File: src/rtl/alu_ctrl_pkg.sv
// Shared definitions for the UART-to-ALU frame controller: FSM state encoding
// and bit positions inside the transmitted flags byte.
package alu_ctrl_pkg;

  typedef enum logic [2:0] {
    ST_IDLE,
    ST_WAIT_B,
    ST_WAIT_OP,
    ST_EXEC,
    ST_SEND_RES,
    ST_WAIT_TX,
    ST_SEND_FLG
  } state_e;

  localparam int unsigned FLG_ZERO_BIT = 0;
  localparam int unsigned FLG_OVF_BIT  = 1;

endpackage

File: src/rtl/alu_uart_ctrl_frame_timer.sv
// Inter-byte idle counter: cleared on demand, counts while enabled, and
// strobes expire_o on the enabled cycle where the count sits at TIMEOUT_CYCLES-1.
module frame_timer #(
  parameter int unsigned TIMEOUT_CYCLES = 1_000_000
) (
  input  logic I_clk,
  input  logic I_reset,
  input  logic clr_i,
  input  logic en_i,
  output logic expire_o
);

  localparam int unsigned CW = (TIMEOUT_CYCLES > 1) ? $clog2(TIMEOUT_CYCLES) : 1;
  localparam logic [CW-1:0] LAST = CW'(TIMEOUT_CYCLES - 1);

  logic [CW-1:0] count_q;

  always_ff @(posedge I_clk or posedge I_reset) begin
    if (I_reset) begin
      count_q <= '0;
    end else if (clr_i) begin
      count_q <= '0;
    end else if (en_i) begin
      count_q <= count_q + 1'b1;
    end
  end

  assign expire_o = en_i && (count_q == LAST);

endmodule

File: src/rtl/alu_uart_ctrl.sv
// Frame sequencer between a UART rx/tx pair and the ALU: collects A, B, op,
// returns the result byte. Define ALU_CTRL_FLAGS_EN to also send a flags byte.
module alu_uart_ctrl
  import alu_ctrl_pkg::*;
#(
  parameter int unsigned NB_DATA        = 8,
  parameter int unsigned NB_OP          = 6,
  parameter int unsigned TIMEOUT_CYCLES = 1_000_000
) (
  input  logic               I_clk,
  input  logic               I_reset,
  input  logic [NB_DATA-1:0] I_rx_data,
  input  logic               I_rx_done,
  input  logic               I_tx_busy,
  input  logic               I_tx_done,
  input  logic [NB_DATA-1:0] I_alu_result,
  input  logic               I_alu_overflow,
  input  logic               I_alu_zero,
  output logic [NB_DATA-1:0] O_data_a,
  output logic [NB_DATA-1:0] O_data_b,
  output logic [NB_OP-1:0]   O_op_code,
  output logic [NB_DATA-1:0] O_tx_data,
  output logic               O_tx_start,
  output logic               O_busy,
  output logic               O_frame_err
);

  state_e             state_q, state_d;
  logic [NB_DATA-1:0] a_q, a_d, b_q, b_d, txd_q, txd_d;
  logic [NB_OP-1:0]   op_q, op_d;
  logic               ferr_q;
  logic               tx_start;
  logic               tmr_clr, tmr_en, tmr_exp;
`ifdef ALU_CTRL_FLAGS_EN
  logic [1:0]         flg_q, flg_d;
  logic               flg_sent_q, flg_sent_d;
`else
  logic               unused_alu_flags;
  assign unused_alu_flags = I_alu_overflow ^ I_alu_zero;
`endif

  frame_timer #(.TIMEOUT_CYCLES(TIMEOUT_CYCLES)) u_timer (
    .I_clk    (I_clk),
    .I_reset  (I_reset),
    .clr_i    (tmr_clr),
    .en_i     (tmr_en),
    .expire_o (tmr_exp)
  );

  always_comb begin
    state_d  = state_q;
    a_d      = a_q;
    b_d      = b_q;
    op_d     = op_q;
    txd_d    = txd_q;
    tx_start = 1'b0;
    tmr_clr  = 1'b1;
    tmr_en   = 1'b0;
`ifdef ALU_CTRL_FLAGS_EN
    flg_d      = flg_q;
    flg_sent_d = flg_sent_q;
`endif
    case (state_q)
      ST_IDLE: begin
        if (I_rx_done) begin
          a_d     = I_rx_data;
          state_d = ST_WAIT_B;
        end
      end
      ST_WAIT_B: begin
        tmr_clr = I_rx_done;
        tmr_en  = !I_rx_done;
        if (I_rx_done) begin
          b_d     = I_rx_data;
          state_d = ST_WAIT_OP;
        end else if (tmr_exp) begin
          state_d = ST_IDLE;
        end
      end
      ST_WAIT_OP: begin
        tmr_clr = I_rx_done;
        tmr_en  = !I_rx_done;
        if (I_rx_done) begin
          op_d    = I_rx_data[NB_OP-1:0];
          state_d = ST_EXEC;
        end else if (tmr_exp) begin
          state_d = ST_IDLE;
        end
      end
      ST_EXEC: begin
        // Result is loaded straight into the tx register so the start strobe
        // can be raised in the very next cycle with the data already stable.
        txd_d   = I_alu_result;
`ifdef ALU_CTRL_FLAGS_EN
        flg_d      = {I_alu_overflow, I_alu_zero};
        flg_sent_d = 1'b0;
`endif
        state_d = ST_SEND_RES;
      end
      ST_SEND_RES: begin
        if (!I_tx_busy) begin
          tx_start = 1'b1;
          state_d  = ST_WAIT_TX;
        end
      end
      ST_WAIT_TX: begin
        if (I_tx_done) begin
`ifdef ALU_CTRL_FLAGS_EN
          if (flg_sent_q) begin
            state_d = ST_IDLE;
          end else begin
            txd_d              = '0;
            txd_d[FLG_OVF_BIT]  = flg_q[1];
            txd_d[FLG_ZERO_BIT] = flg_q[0];
            state_d            = ST_SEND_FLG;
          end
`else
          state_d = ST_IDLE;
`endif
        end
      end
`ifdef ALU_CTRL_FLAGS_EN
      ST_SEND_FLG: begin
        if (!I_tx_busy) begin
          tx_start   = 1'b1;
          flg_sent_d = 1'b1;
          state_d    = ST_WAIT_TX;
        end
      end
`endif
      default: state_d = ST_IDLE;
    endcase
  end

  always_ff @(posedge I_clk or posedge I_reset) begin
    if (I_reset) begin
      state_q <= ST_IDLE;
      a_q     <= '0;
      b_q     <= '0;
      op_q    <= '0;
      txd_q   <= '0;
      ferr_q  <= 1'b0;
`ifdef ALU_CTRL_FLAGS_EN
      flg_q      <= '0;
      flg_sent_q <= 1'b0;
`endif
    end else begin
      state_q <= state_d;
      a_q     <= a_d;
      b_q     <= b_d;
      op_q    <= op_d;
      txd_q   <= txd_d;
      ferr_q  <= tmr_exp;
`ifdef ALU_CTRL_FLAGS_EN
      flg_q      <= flg_d;
      flg_sent_q <= flg_sent_d;
`endif
    end
  end

  assign O_data_a    = a_q;
  assign O_data_b    = b_q;
  assign O_op_code   = op_q;
  assign O_tx_data   = txd_q;
  assign O_tx_start  = tx_start;
  assign O_busy      = (state_q != ST_IDLE);
  assign O_frame_err = ferr_q;

endmodule

File: config.mk
export PLATFORM = ihp-sg13g2
export DESIGN_NAME = alu_uart_ctrl
export DESIGN_NICKNAME = d
export VERILOG_FILES = /design/src/rtl/alu_ctrl_pkg.sv /design/src/rtl/alu_uart_ctrl_frame_timer.sv /design/src/rtl/alu_uart_ctrl.sv
export SDC_FILE = /design/constraint.sdc
export NUM_CORES = 1
export LEC_CHECK = 0
export ABC_AREA = 1
export BUFFER_PORTS_ARGS = -buffer_cell sg13g2_buf_2
export CAP_MARGIN = 15
export CORE_UTILIZATION = 48
export CTS_CLUSTER_DIAMETER = 50
export CTS_CLUSTER_SIZE = 7
export DETAILED_ROUTE_END_ITERATION = 6
export GPL_TIMING_DRIVEN = 0
export PLACE_DENSITY = 0.78
export SLEW_MARGIN = 20
export SYNTH_ARGS = -nofsm -noshare
export SYNTH_HDL_FRONTEND = slang
export SYNTH_SLANG_ARGS = --single-unit
File: constraint.sdc
create_clock -name I_clk -period 1.5 [get_ports I_clk]
set_input_delay 0.45 -clock I_clk [delete_from_list [all_inputs] [get_ports I_clk]]
set_output_delay 0.45 -clock I_clk [all_outputs]
set_load 0.05 [all_outputs]
# Word level (Yosys, flattened, before mapping)
# Cells that the tools add are included.
dict set report word_totals {
  out_inout_bits 33
  input_bits 23
  register_bits 54
}
dict set report classes {
  n_eq_ne 9
  muxes 13
  n_reduce_logical 10
  n_addsub 1
}
# operator n
set ops {}
lappend ops {{20-bit 2-to-1 mux} 2}
lappend ops {{20-bit by 1-bit adder with 20-bit output (second input constant)} 1}
lappend ops {{20-bit equality test (second input constant)} 1}
lappend ops {{3-bit 2-to-1 mux} 6}
lappend ops {{3-bit one-hot mux with 6 select lines} 1}
lappend ops {{3-bit by 2-bit equality test with 1-bit output (second input constant)} 2}
lappend ops {{3-bit equality test (second input constant)} 2}
lappend ops {{2-bit != test (second input constant)} 3}
lappend ops {{2-bit AND reduction} 3}
lappend ops {{1-bit 2-to-1 mux} 4}
lappend ops {{3-bit by 1-bit equality test with 1-bit output (second input constant)} 1}
lappend ops {{3-bit logical NOT} 1}
lappend ops {{3-bit AND reduction} 1}
lappend ops {{3-bit nonzero test} 1}
lappend ops {{2-bit nonzero test} 1}
lappend ops {{2-bit OR reduction} 1}
lappend ops {{1-bit logical AND} 1}
lappend ops {{1-bit logical NOT} 1}

# Depth between registers and ports, before layout
# Gate-level depths: netlist (run 1).
dict set report depth {
  depth_word 7
  depth_mapped 12
  mapped_depth_nobuf 11
}

# By module
# From an unflattened synthesis (run 1), not the netlist that was laid out.
dict set report hier_totals {
  cells_unflattened 275
  area_unflattened_um2 4559.6
}
# mod instances area_each_um2 cells_each
set modules_own_cells {}
lappend modules_own_cells {alu_uart_ctrl 1 2571.0 135}
lappend modules_own_cells {frame_timer 1 1988.6 140}

# Worst setup path after synthesis (run 1)
# Ideal clock, no wire load.
dict set report synth_timing {
  path_type {reg-to-reg}
  startpoint {reg u_timer.count_q[0]}
  endpoint {reg u_timer.count_q[19]}
  t_arrival_ps 1458
  path_stages_with_launch 12
  required_time_ps 1380
  n_path_buf 0
  period_less_slack_ps 1578
  path_slack_ps -78
  cell_sequence {dfrbpq_1 -> nand2_2 -> nor3_2 -> nand4_1 -> nor3_2 -> nand3_1 -> nor3_2 -> nand3_1 -> nor3_2 -> nand2_2 -> nand2b_2 -> nor2b_2}
}
dict set report synth_via {
  elab_chain_len 3
}
# item line_no
set synth_rtl {}
lappend synth_rtl {{start, declared} alu_uart_ctrl_frame_timer.sv:16} ;# logic [CW-1:0] count_q;
lappend synth_rtl {{start signal, assigned} alu_uart_ctrl_frame_timer.sv:24} ;# count_q <= count_q + 1'b1;
lappend synth_rtl {{20-bit by 1-bit adder with 20-bit output} alu_uart_ctrl_frame_timer.sv:24}
lappend synth_rtl {{20-bit 2-to-1 mux} alu_uart_ctrl_frame_timer.sv:23} ;# end else if (en_i) begin
lappend synth_rtl {{20-bit 2-to-1 mux} alu_uart_ctrl_frame_timer.sv:21} ;# end else if (clr_i) begin
# Every way passes these cells. The select of a mux whose other input is x is not followed.
# A chain may end at the register's enable or synchronous reset.

# Worst setup path in the final report (run 1)
dict set report layout_timing {
  startpoint {reg u_timer.count_q[2]}
  endpoint {reg u_timer.count_q[19]}
}
# The elaborated chain is that of the path after synthesis.

==> results.yml, run 1 <==
power_and_ir_drop:
  p_sw_share_pct: 32.14
  power_density_nw_per_um2: 927.7
  pwr-share-comb_pct: 33.1
  leakage_nw: 229.8
  internal_power_mw: 3.302
  pwr-share-clk_pct: 11.7
  seq_power_share_pct: 55.2
  ir_drop_v: 0.006602
  power_switching_mw: 1.564
drt:
  route.detailed.drc: 0
  wl_metal4_um: 232
  wl_metal3_um: 3201
  first_pass_iters: 4
  totalWireLength_um: 8019
  dr.max_layer_used: "Metal4"
  wire_per_inst_um: 23.11
  route.vias.total: 1968
  metal2Wirelength_um: 4585
  ant_nets: 0
  drtIter0Drc: 172
  viasPerCell: 5.671
floorplan:
  die_area_sq_um: 16470
  num_io_pins: 56
  start_util_pct: 49.76
  die_y_um: 128.3
  design.core.area_sq_um: 8404
  n_tap_cell: 0
  std_cell_rows: 24
  fp.dieW_um: 128.3
status:
  status: "complete, but fails checks"
  violations: "setup timing"
grt:
  grt_overflow: 0
  globalRouteTotalUtil_pct: 6.954
  grt_first_pass_wirelength_um: 12560
  grt_max_degree: 9
  grt_pass1_vias: 2018
  antenna_found_initial: 0
critical_path:
  cp-start-kind: "register"
  slowest_delay_ns: 0.19
  crit_buf_inv: 2
  path_common_cell: "nor3_2"
  required_ns: 1.62
  slowest_stage: "dfrbpq_1"
  path_max_fanout: 4
  cp_top_family: "simple AND/OR/NAND/NOR gates"
  criticalPathCategory: "reg2reg"
  critPathCaptureType: "register"
  path_cells: "inv_1, nor3_2, nand4_1, nor3_2, nand3_1, nor3_2, nand3_1, buf_1, nor3_2, nand2_2, nand2b_2, nor2b_2"
  cp.arrival_ns: 1.68
sta:
  max_freq_mhz: 639.7
  drv_fanout: 0
  max_slew_margin_pct: 85.37
  finalCritPeriodShare_pct: 104.2
  tightest_slew_ns: 0.3669
  maxSlewViolCount: 0
  rsz0062_at_grt: "true"
  fin_skew_ns: 0.004745
  hold_viol: 0
  hold_ws_ns: 0.2928
  worst_slack_ns: -0.06321
  setup_viol: 4
  fin_crit_ns: 1.563
min_path:
  hold_path.class: "reg2reg"
clock_tree:
  clockRootBuffer: "buf_4"
  clkLatencyLatePin_ns: 0.24
  cts_made_buffers: 9
  cts_hold_buf: 0
  cts_sinks: 54
  cts_tree: "built"
  h-tree-depth: 3
  cts_buffer_depth: 2
  cts.clk_slew.worst_paths_ns: 0.05
logic_synthesis:
  syn_area_sq_um: 4182
  seq_area_frac_synth_pct: 63.25
  syn_inst: 234
  yosys_warnings: 1
  syn_nets: 257
  syn_area_per_cell_sq_um: 17.87
  ys_ff_latch: 54
  ys_types: 23
final_layout:
  layout_common_cells: "buf_2, dfrbpq_1, buf_1"
  nets: 365
  drive_gt1_share_pct: 25.94
  area_delta_synth_final_pct: 25.42
  antennaDiodeCount: 0
  final_common_cell: "buf_2"
  fill_cells: 413
placed_design:
  post-place-ws_ns: -0.4292
  io_buffers: 53
  finalWeightedCongestion: 0.4931
  place_hpwl_um: 5735
run:
  drv_cap: 0
[power by group through the flow]
stage                     Sequential [mW]  Clock, mW  Combinational (mW)
after floorplan                      3.31          0               0.473
after global placement               2.70          0                1.53
after detailed placement             2.71          0                1.57
after CTS                            2.69      0.579                1.60
after global routing                 2.72      0.626                1.72
final                                2.69      0.570                1.61
[cell usage after synthesis (all sizes together)]
library cell	count	share of area, %
a221oi	1	0.35
dfrbpq	54	63
nor4	3	0.78
mux2	8	3.5
o21ai	18	3.9
inv	31	4.0
nand3	6	1.3
a21oi	8	1.7
and2	3	0.65
nor2	33	5.8
nor2b	2	0.52
nor3	22	5.5
nand3b	1	0.30
buf	7	1.2
a22oi	1	0.26
nand2	30	5.4
nand4	3	0.78
nand2b	3	0.78
[sequential cells by signal, summed over array words and instances (netlist names)]
signal and flops:
O_data_a 8, O_op_code 6, O_frame_err 1, O_data_b 8, u_timer.count_q 20, O_tx_data 8, state_q 3
[cell type report]
cell class	instances	area, sq um	area share [%]
inverter	31	176.0	3.355
clock buffer	14	166.9	3.182
timing repair buffer	98	847.3	16.15
sequential	54	2649	50.50
buffer	6	45.36	0.8648
multi-input combinational	142	1350	25.73
clock inverter	2	10.89	0.2075
[stage by stage]
step           instances  utilization (%)  power (mW)  setup TNS (ns)  instance area, sq um
3_3_place_gp         287            55.53       4.233          -3.279                  4667
2_1_floorplan        234                -       3.785         -0.1541                  4186
5_1_grt              347            62.41       5.066         -0.9674                  5245
6_report             347            62.41       4.866         -0.1381                  5245
3_5_place_dp         301            56.74       4.288          -4.510                  4768
4_1_cts              353            62.26       4.862         -0.6699                  5233
[kinds of logic after synthesis]
group | synth area share (%)
and+or+nand+nor | 21.78
DFF | 63.25
buffers and inverters | 5.250
AOI/OAI and AO/OA | 6.246
muxes | 3.471
[worst min-delay path, stage by stage (launching register included)]
cell and delay [ns]:
dfrbpq_1 0.18, nand2_1 0.04, o21ai_1 0.04
[worst paths after layout]
path / to / from / slack, ns / depth (start not counted)
max: u_timer.count_q[19] / u_timer.count_q[2] / -0.06 / 12
min: O_data_a[5] / O_data_a[5] / 0.29 / 2
max reg2reg: u_timer.count_q[19] / u_timer.count_q[2] / -0.06 / 12
min reg2reg: O_data_a[5] / O_data_a[5] / 0.29 / 2
max in group asynchronous: O_data_a[0] / I_reset / 0.39 / 5
min in group asynchronous: u_timer.count_q[11] / I_reset / 0.71 / 4
[repair_timing]
item	4_1_cts	5_1_grt
setup buffers	39	17
setup endpoints to repair	19	24
gates resized for setup	9	13
pin swaps	12	15
[metal layers]
metal,vias up,track usage [%]
Metal4,0,0
Metal2,890,19.04
Metal3,50,9.876
Metal1,1028,-
Metal5,-,0
Power figures use the tool's default switching activity.
==> run 2: changes to the inputs <==
- PLACE_DENSITY: 0.78 -> 0.74
==> results.yml, run 2 (same netlist as run 1, synthesis figures left out) <==
final_layout:
  regMostFlops: "u_timer.count_q"
  layout_common_cells: "buf_2, dfrbpq_1, buf_1"
  drive_gt1_share_pct: 26.02
  largest_register_ffs: 20
  nets: 360
  final_common_cell: "buf_2"
  area_delta_synth_final_pct: 24.38
  antennaDiodeCount: 0
  fin_util_pct: 61.90
grt:
  grt_first_pass_wirelength_um: 11910
  globalRouteTotalUtil_pct: 6.594
  grt_overflow: 0
  grt_max_degree: 9
  grt_pass1_vias: 2015
  antenna_found_initial: 0
sta:
  maxSlewViolCount: 0
  hold_viol: 0
  rsz0062_at_grt: "true"
  fin_skew_ns: 0.005826
  finalCritPeriodShare_pct: 109.8
  max_slew_margin_pct: 85.46
  setup_viol: 6
  drv_fanout: 0
  fin_crit_ns: 1.647
  tns_ns: -0.5202
  max_freq_mhz: 607.1
  worst_slack_ns: -0.1473
  tightest_slew_ns: 0.3645
drt:
  first_pass_iters: 4
  route.detailed.drc: 0
  totalWireLength_um: 7675
  viasPerCell: 5.588
  drtIter0Drc: 83
  wire_per_inst_um: 22.44
  route.vias.total: 1911
  ant_nets: 0
power_and_ir_drop:
  ir_drop_v: 0.01124
  internal_power_mw: 3.297
  power_switching_mw: 1.553
  power_density_nw_per_um2: 932.4
  leakage_nw: 229.9
  pwr-share-clk_pct: 11.6
  seq_power_share_pct: 55.5
  p_sw_share_pct: 32.01
  pwr-share-comb_pct: 32.9
floorplan:
  start_util_pct: 49.76
  die_y_um: 128.3
  fp.dieW_um: 128.3
  die_area_sq_um: 16470
  std_cell_rows: 24
  num_io_pins: 56
  design.core.area_sq_um: 8404
  n_tap_cell: 0
critical_path:
  reg2regPathDepth: 13
  cp.arrival_ns: 1.75
  critPathCaptureType: "register"
  path_max_fanout: 3
  cp-start-kind: "register"
  r2r_end: "u_timer.count_q[17]"
  cp-endpoint: "u_timer.count_q[17]"
  required_ns: 1.60
  crit_path_start: "u_timer.count_q[1]"
  timing.rr.start: "u_timer.count_q[1]"
  criticalPathCategory: "reg2reg"
  r2r_slack_ns: -0.15
placed_design:
  finalWeightedCongestion: 0.5155
  place_hpwl_um: 5591
  io_buffers: 53
status:
  violations: "setup timing"
  status: "complete, but fails checks"
clock_tree:
  clkLatencyLatePin_ns: 0.23
  cts_sinks: 54
  cts_hold_buf: 0
  h-tree-depth: 3
  cts_tree: "built"
  cts_made_buffers: 9
  cts_buffer_depth: 2
  clockRootBuffer: "buf_4"
  cts.clk_slew.worst_paths_ns: 0.05
min_path:
  hold_path.class: "reg2reg"
run:
  drv_cap: 0
-- run 2: changes by cell type in the layout (fill, tap and decap cells not counted) --
cell and change:
buf_1 -2, buf_2 -2, buf_8 -1, inv_1 +1, inv_2 -1, nand2_1 -1
nand2_2 +1, nor2_1 -1, nor2_2 +1, nor3_1 -1, nor3_2 +1
-- run 2: layout make-up --
| cell class | count | area, sq um |
|---|---|---|
| multi-input cells | 142 | 1364 |
| flip-flops and latches | 54 | 2649 |
| repair buffers | 93 | 791.1 |
| fillers | 426 | 3202 |
| inverters | 31 | 174.2 |
| clock inverters | 2 | 10.89 |
| clock buffers | 14 | 166.9 |
| plain buffers | 6 | 45.36 |
-- run 2: per-stage QoR --
stage	hold slack [ns]	worst slack [ns]	total power, mW	area [sq um]	std cells
finish	0.2913	-0.1473	4.850	5202	342
global route	0.3101	-0.3156	5.076	5202	342
CTS	0.2954	-0.1479	4.864	5140	342
detailed placement	0.2561	-0.4438	4.287	4761	300
global placement	0.2569	-0.3590	4.241	4667	287
floorplan	0.2470	-0.07443	3.785	4186	234
-- run 2: power groups by stage --
stage / clock [mW] / sequential (mW) / combinational, mW
2_1_floorplan: 0 / 3.31 / 0.473
4_1_cts: 0.585 / 2.69 / 1.59
3_5_place_dp: 0 / 2.72 / 1.57
6_report: 0.565 / 2.69 / 1.60
5_1_grt: 0.643 / 2.72 / 1.71
3_3_place_gp: 0 / 2.71 / 1.53
-- run 2: metal layers --
metal   wire length, um  global-route usage, %  up-vias
Metal4              215                      0        0
Metal2             4151                  16.77      854
Metal5                0                      0        -
Metal3             3308                  10.34       39
Metal1                -                      -     1018
-- run 2: worst max-delay path: stages (launching register included) --
cell	delay (ns)
dfrbpq_2	0.20
nand2_2	0.07
nor3_2	0.09
nand4_1	0.14
buf_1	0.11
nor3_2	0.08
nand3_1	0.14
nor3_2	0.16
nand3_1	0.14
buf_2	0.12
nor2_2	0.05
and2_1	0.12
nor2_2	0.05
nor3_2	0.06
-- run 2: worst min path at each step --
stage / slack, ns / from / cells after the start / endpoint
2_1_floorplan: 0.25 / u_timer.count_q[0] / 1 / u_timer.count_q[0]
3_3_place_gp: 0.26 / u_timer.count_q[0] / 1 / u_timer.count_q[0]
3_5_place_dp: 0.26 / u_timer.count_q[0] / 1 / u_timer.count_q[0]
4_1_cts: 0.30 / O_data_a[1] / 2 / O_data_a[1]
5_1_grt: 0.31 / O_data_a[5] / 2 / O_data_a[5]
6_report: 0.29 / O_data_a[3] / 2 / O_data_a[3]
-- run 2: repair_timing --
action                                  CTS  global route
pin swaps                                10             9
gates cloned                              0             0
setup buffers                            28            13
endpoints found under the setup margin   17            17
resized for setup                         5            14
hold endpoints to repair                  0             0
==> run 3: changes to the inputs <==
- GPL_TIMING_DRIVEN: 0 -> default
==> results.yml, run 3 (same netlist as run 1, synthesis figures left out) <==
sta:
  fin_skew_ns: 0.005686
  max_slew_margin_pct: 89.85
  worst_slack_ns: -0.1361
  tns_ns: -0.1361
  drv_fanout: 0
  rsz0062_at_grt: "true"
  hold_ws_ns: 0.2967
  maxSlewViolCount: 0
  finalCritPeriodShare_pct: 109.1
  tightest_slew_ns: 0.2544
  max_freq_mhz: 611.2
  hold_viol: 0
  fin_crit_ns: 1.636
  setup_viol: 1
grt:
  antenna_found_initial: 0
  grt_first_pass_wirelength_um: 11220
  grt_pass1_vias: 1916
  grt_overflow: 0
  globalRouteTotalUtil_pct: 6.158
  grt_max_degree: 9
final_layout:
  area_delta_synth_final_pct: 24.86
  layout_common_cells: "buf_2, dfrbpq_1, buf_1"
  finalNonFillerCells: 347
  drive_gt1_share_pct: 24.50
  largest_register_ffs: 20
  final_common_cell: "buf_2"
  regMostFlops: "u_timer.count_q"
  antennaDiodeCount: 0
  nets: 365
clock_tree:
  clockRootBuffer: "buf_4"
  cts_made_buffers: 9
  h-tree-depth: 3
  cts_tree: "built"
  cts_hold_buf: 0
  clkLatencyLatePin_ns: 0.24
  cts.clk_slew.worst_paths_ns: 0.05
  cts_sinks: 54
  cts_buffer_depth: 2
drt:
  ant_nets: 0
  wire_per_inst_um: 21.54
  first_pass_iters: 4
  drtIter0Drc: 92
  viasPerCell: 5.424
  totalWireLength_um: 7474
  route.vias.total: 1882
  route.detailed.drc: 0
floorplan:
  design.core.area_sq_um: 8404
  fp.dieW_um: 128.3
  die_area_sq_um: 16470
  n_tap_cell: 0
  start_util_pct: 49.76
  num_io_pins: 56
  die_y_um: 128.3
  std_cell_rows: 24
placed_design:
  place_hpwl_um: 5576
  placedCellCount: 307
  io_buffers: 53
  post-place-ws_ns: -0.02054
  finalWeightedCongestion: 0.4940
critical_path:
  r2r_slack_ns: -0.14
  cp.arrival_ns: 1.73
  criticalPathCategory: "reg2reg"
  cp-start-kind: "register"
  path_cells: "buf_1, buf_1, buf_1, buf_1, buf_1, buf_1, buf_1, buf_1, buf_1, buf_1, buf_1, buf_1, buf_1, buf_1, buf_1, buf_1, buf_1, nor2_1, nor3_1"
  required_ns: 1.60
  timing.rr.start: "u_timer.count_q[2]"
  slowest_delay_ns: 0.20
  critPathCaptureType: "register"
  reg2regPathDepth: 19
  path_common_cell: "buf_1"
  slowest_stage: "dfrbpq_1"
  path_max_fanout: 2
  r2r_end: "u_timer.count_q[2]"
status:
  status: "complete, but fails checks"
  violations: "setup timing"
min_path:
  hold_path.class: "reg2reg"
  hp-start: "O_data_a[3]"
  holdPathEnd: "O_data_a[3]"
  whs_path_depth: 2
power_and_ir_drop:
  pwr-share-clk_pct: 11.7
  p_sw_share_pct: 31.77
  leakage_nw: 228.8
  seq_power_share_pct: 55.2
  ir_drop_v: 0.01423
  internal_power_mw: 3.317
  power_switching_mw: 1.544
  power_density_nw_per_um2: 931.0
  pwr-share-comb_pct: 33.2
run:
  drv_cap: 0
==> run 3: changes by cell type in the layout (fill, tap and decap cells not counted), sizes merged <==
cell  previous run  this run
buf            113       118
==> run 3: critical path, delay by kind of cell, from the launching register on <==
kind | cells | cell delay (ns)
flip-flops | 1 | 0.20
buffers and inverters | 17 | 1.17
AND/OR/NAND/NOR | 2 | 0.14
==> run 3: stage by stage <==
stage | power (mW) | utilization (%) | instance area (sq um)
3_3_place_gp | 4.270 | 57.64 | 4844
4_1_cts | 4.866 | 59.84 | 5030
2_1_floorplan | 3.785 | - | 4186
5_1_grt | 5.081 | 62.13 | 5222
6_report | 4.861 | 62.13 | 5222
3_5_place_dp | 4.305 | 57.64 | 4844
==> run 3: layer usage <==
metal   wire length, um  vias to the layer above  global-route usage, %
Metal3             3067                       21                  9.300
Metal1                -                     1020                      -
Metal2             4298                      841                  16.13
Metal5                0                        -                      0
Metal4              109                        0                      0
==> run 3: timing repair <==
action,4_1_cts,5_1_grt
resized for setup,0,4
pin swaps,2,3
setup buffers,1,23
endpoints found under the setup margin,1,15
==> run 3: cell type report <==
cell class / count / area [sq um]
fill: 431 / 3182
sequential: 54 / 2649
multi-input combinational: 142 / 1321
timing repair buffer: 104 / 901.8
inverter: 31 / 172.4
clock buffer: 14 / 166.9
clock inverter: 2 / 10.89
==> run 3: worst max-delay path by stage <==
stage                        from                  end  slack [ns]  cells after the start
2_1_floorplan  u_timer.count_q[1]  u_timer.count_q[19]       -0.07                     11
3_3_place_gp   u_timer.count_q[1]  u_timer.count_q[19]        0.04                     11
3_5_place_dp   u_timer.count_q[1]  u_timer.count_q[19]       -0.02                     11
4_1_cts        u_timer.count_q[1]  u_timer.count_q[17]       0.007                     12
5_1_grt        u_timer.count_q[2]   u_timer.count_q[2]       -0.27                     19
6_report       u_timer.count_q[2]   u_timer.count_q[2]       -0.14                     19
==> run 3: power groups by stage <==
stage | clock network, mW | logic, mW | registers (mW)
6_report | 0.567 | 1.61 | 2.68
4_1_cts | 0.583 | 1.60 | 2.69
3_5_place_dp | 0 | 1.59 | 2.71
2_1_floorplan | 0 | 0.473 | 3.31
3_3_place_gp | 0 | 1.56 | 2.71
5_1_grt | 0.633 | 1.73 | 2.72
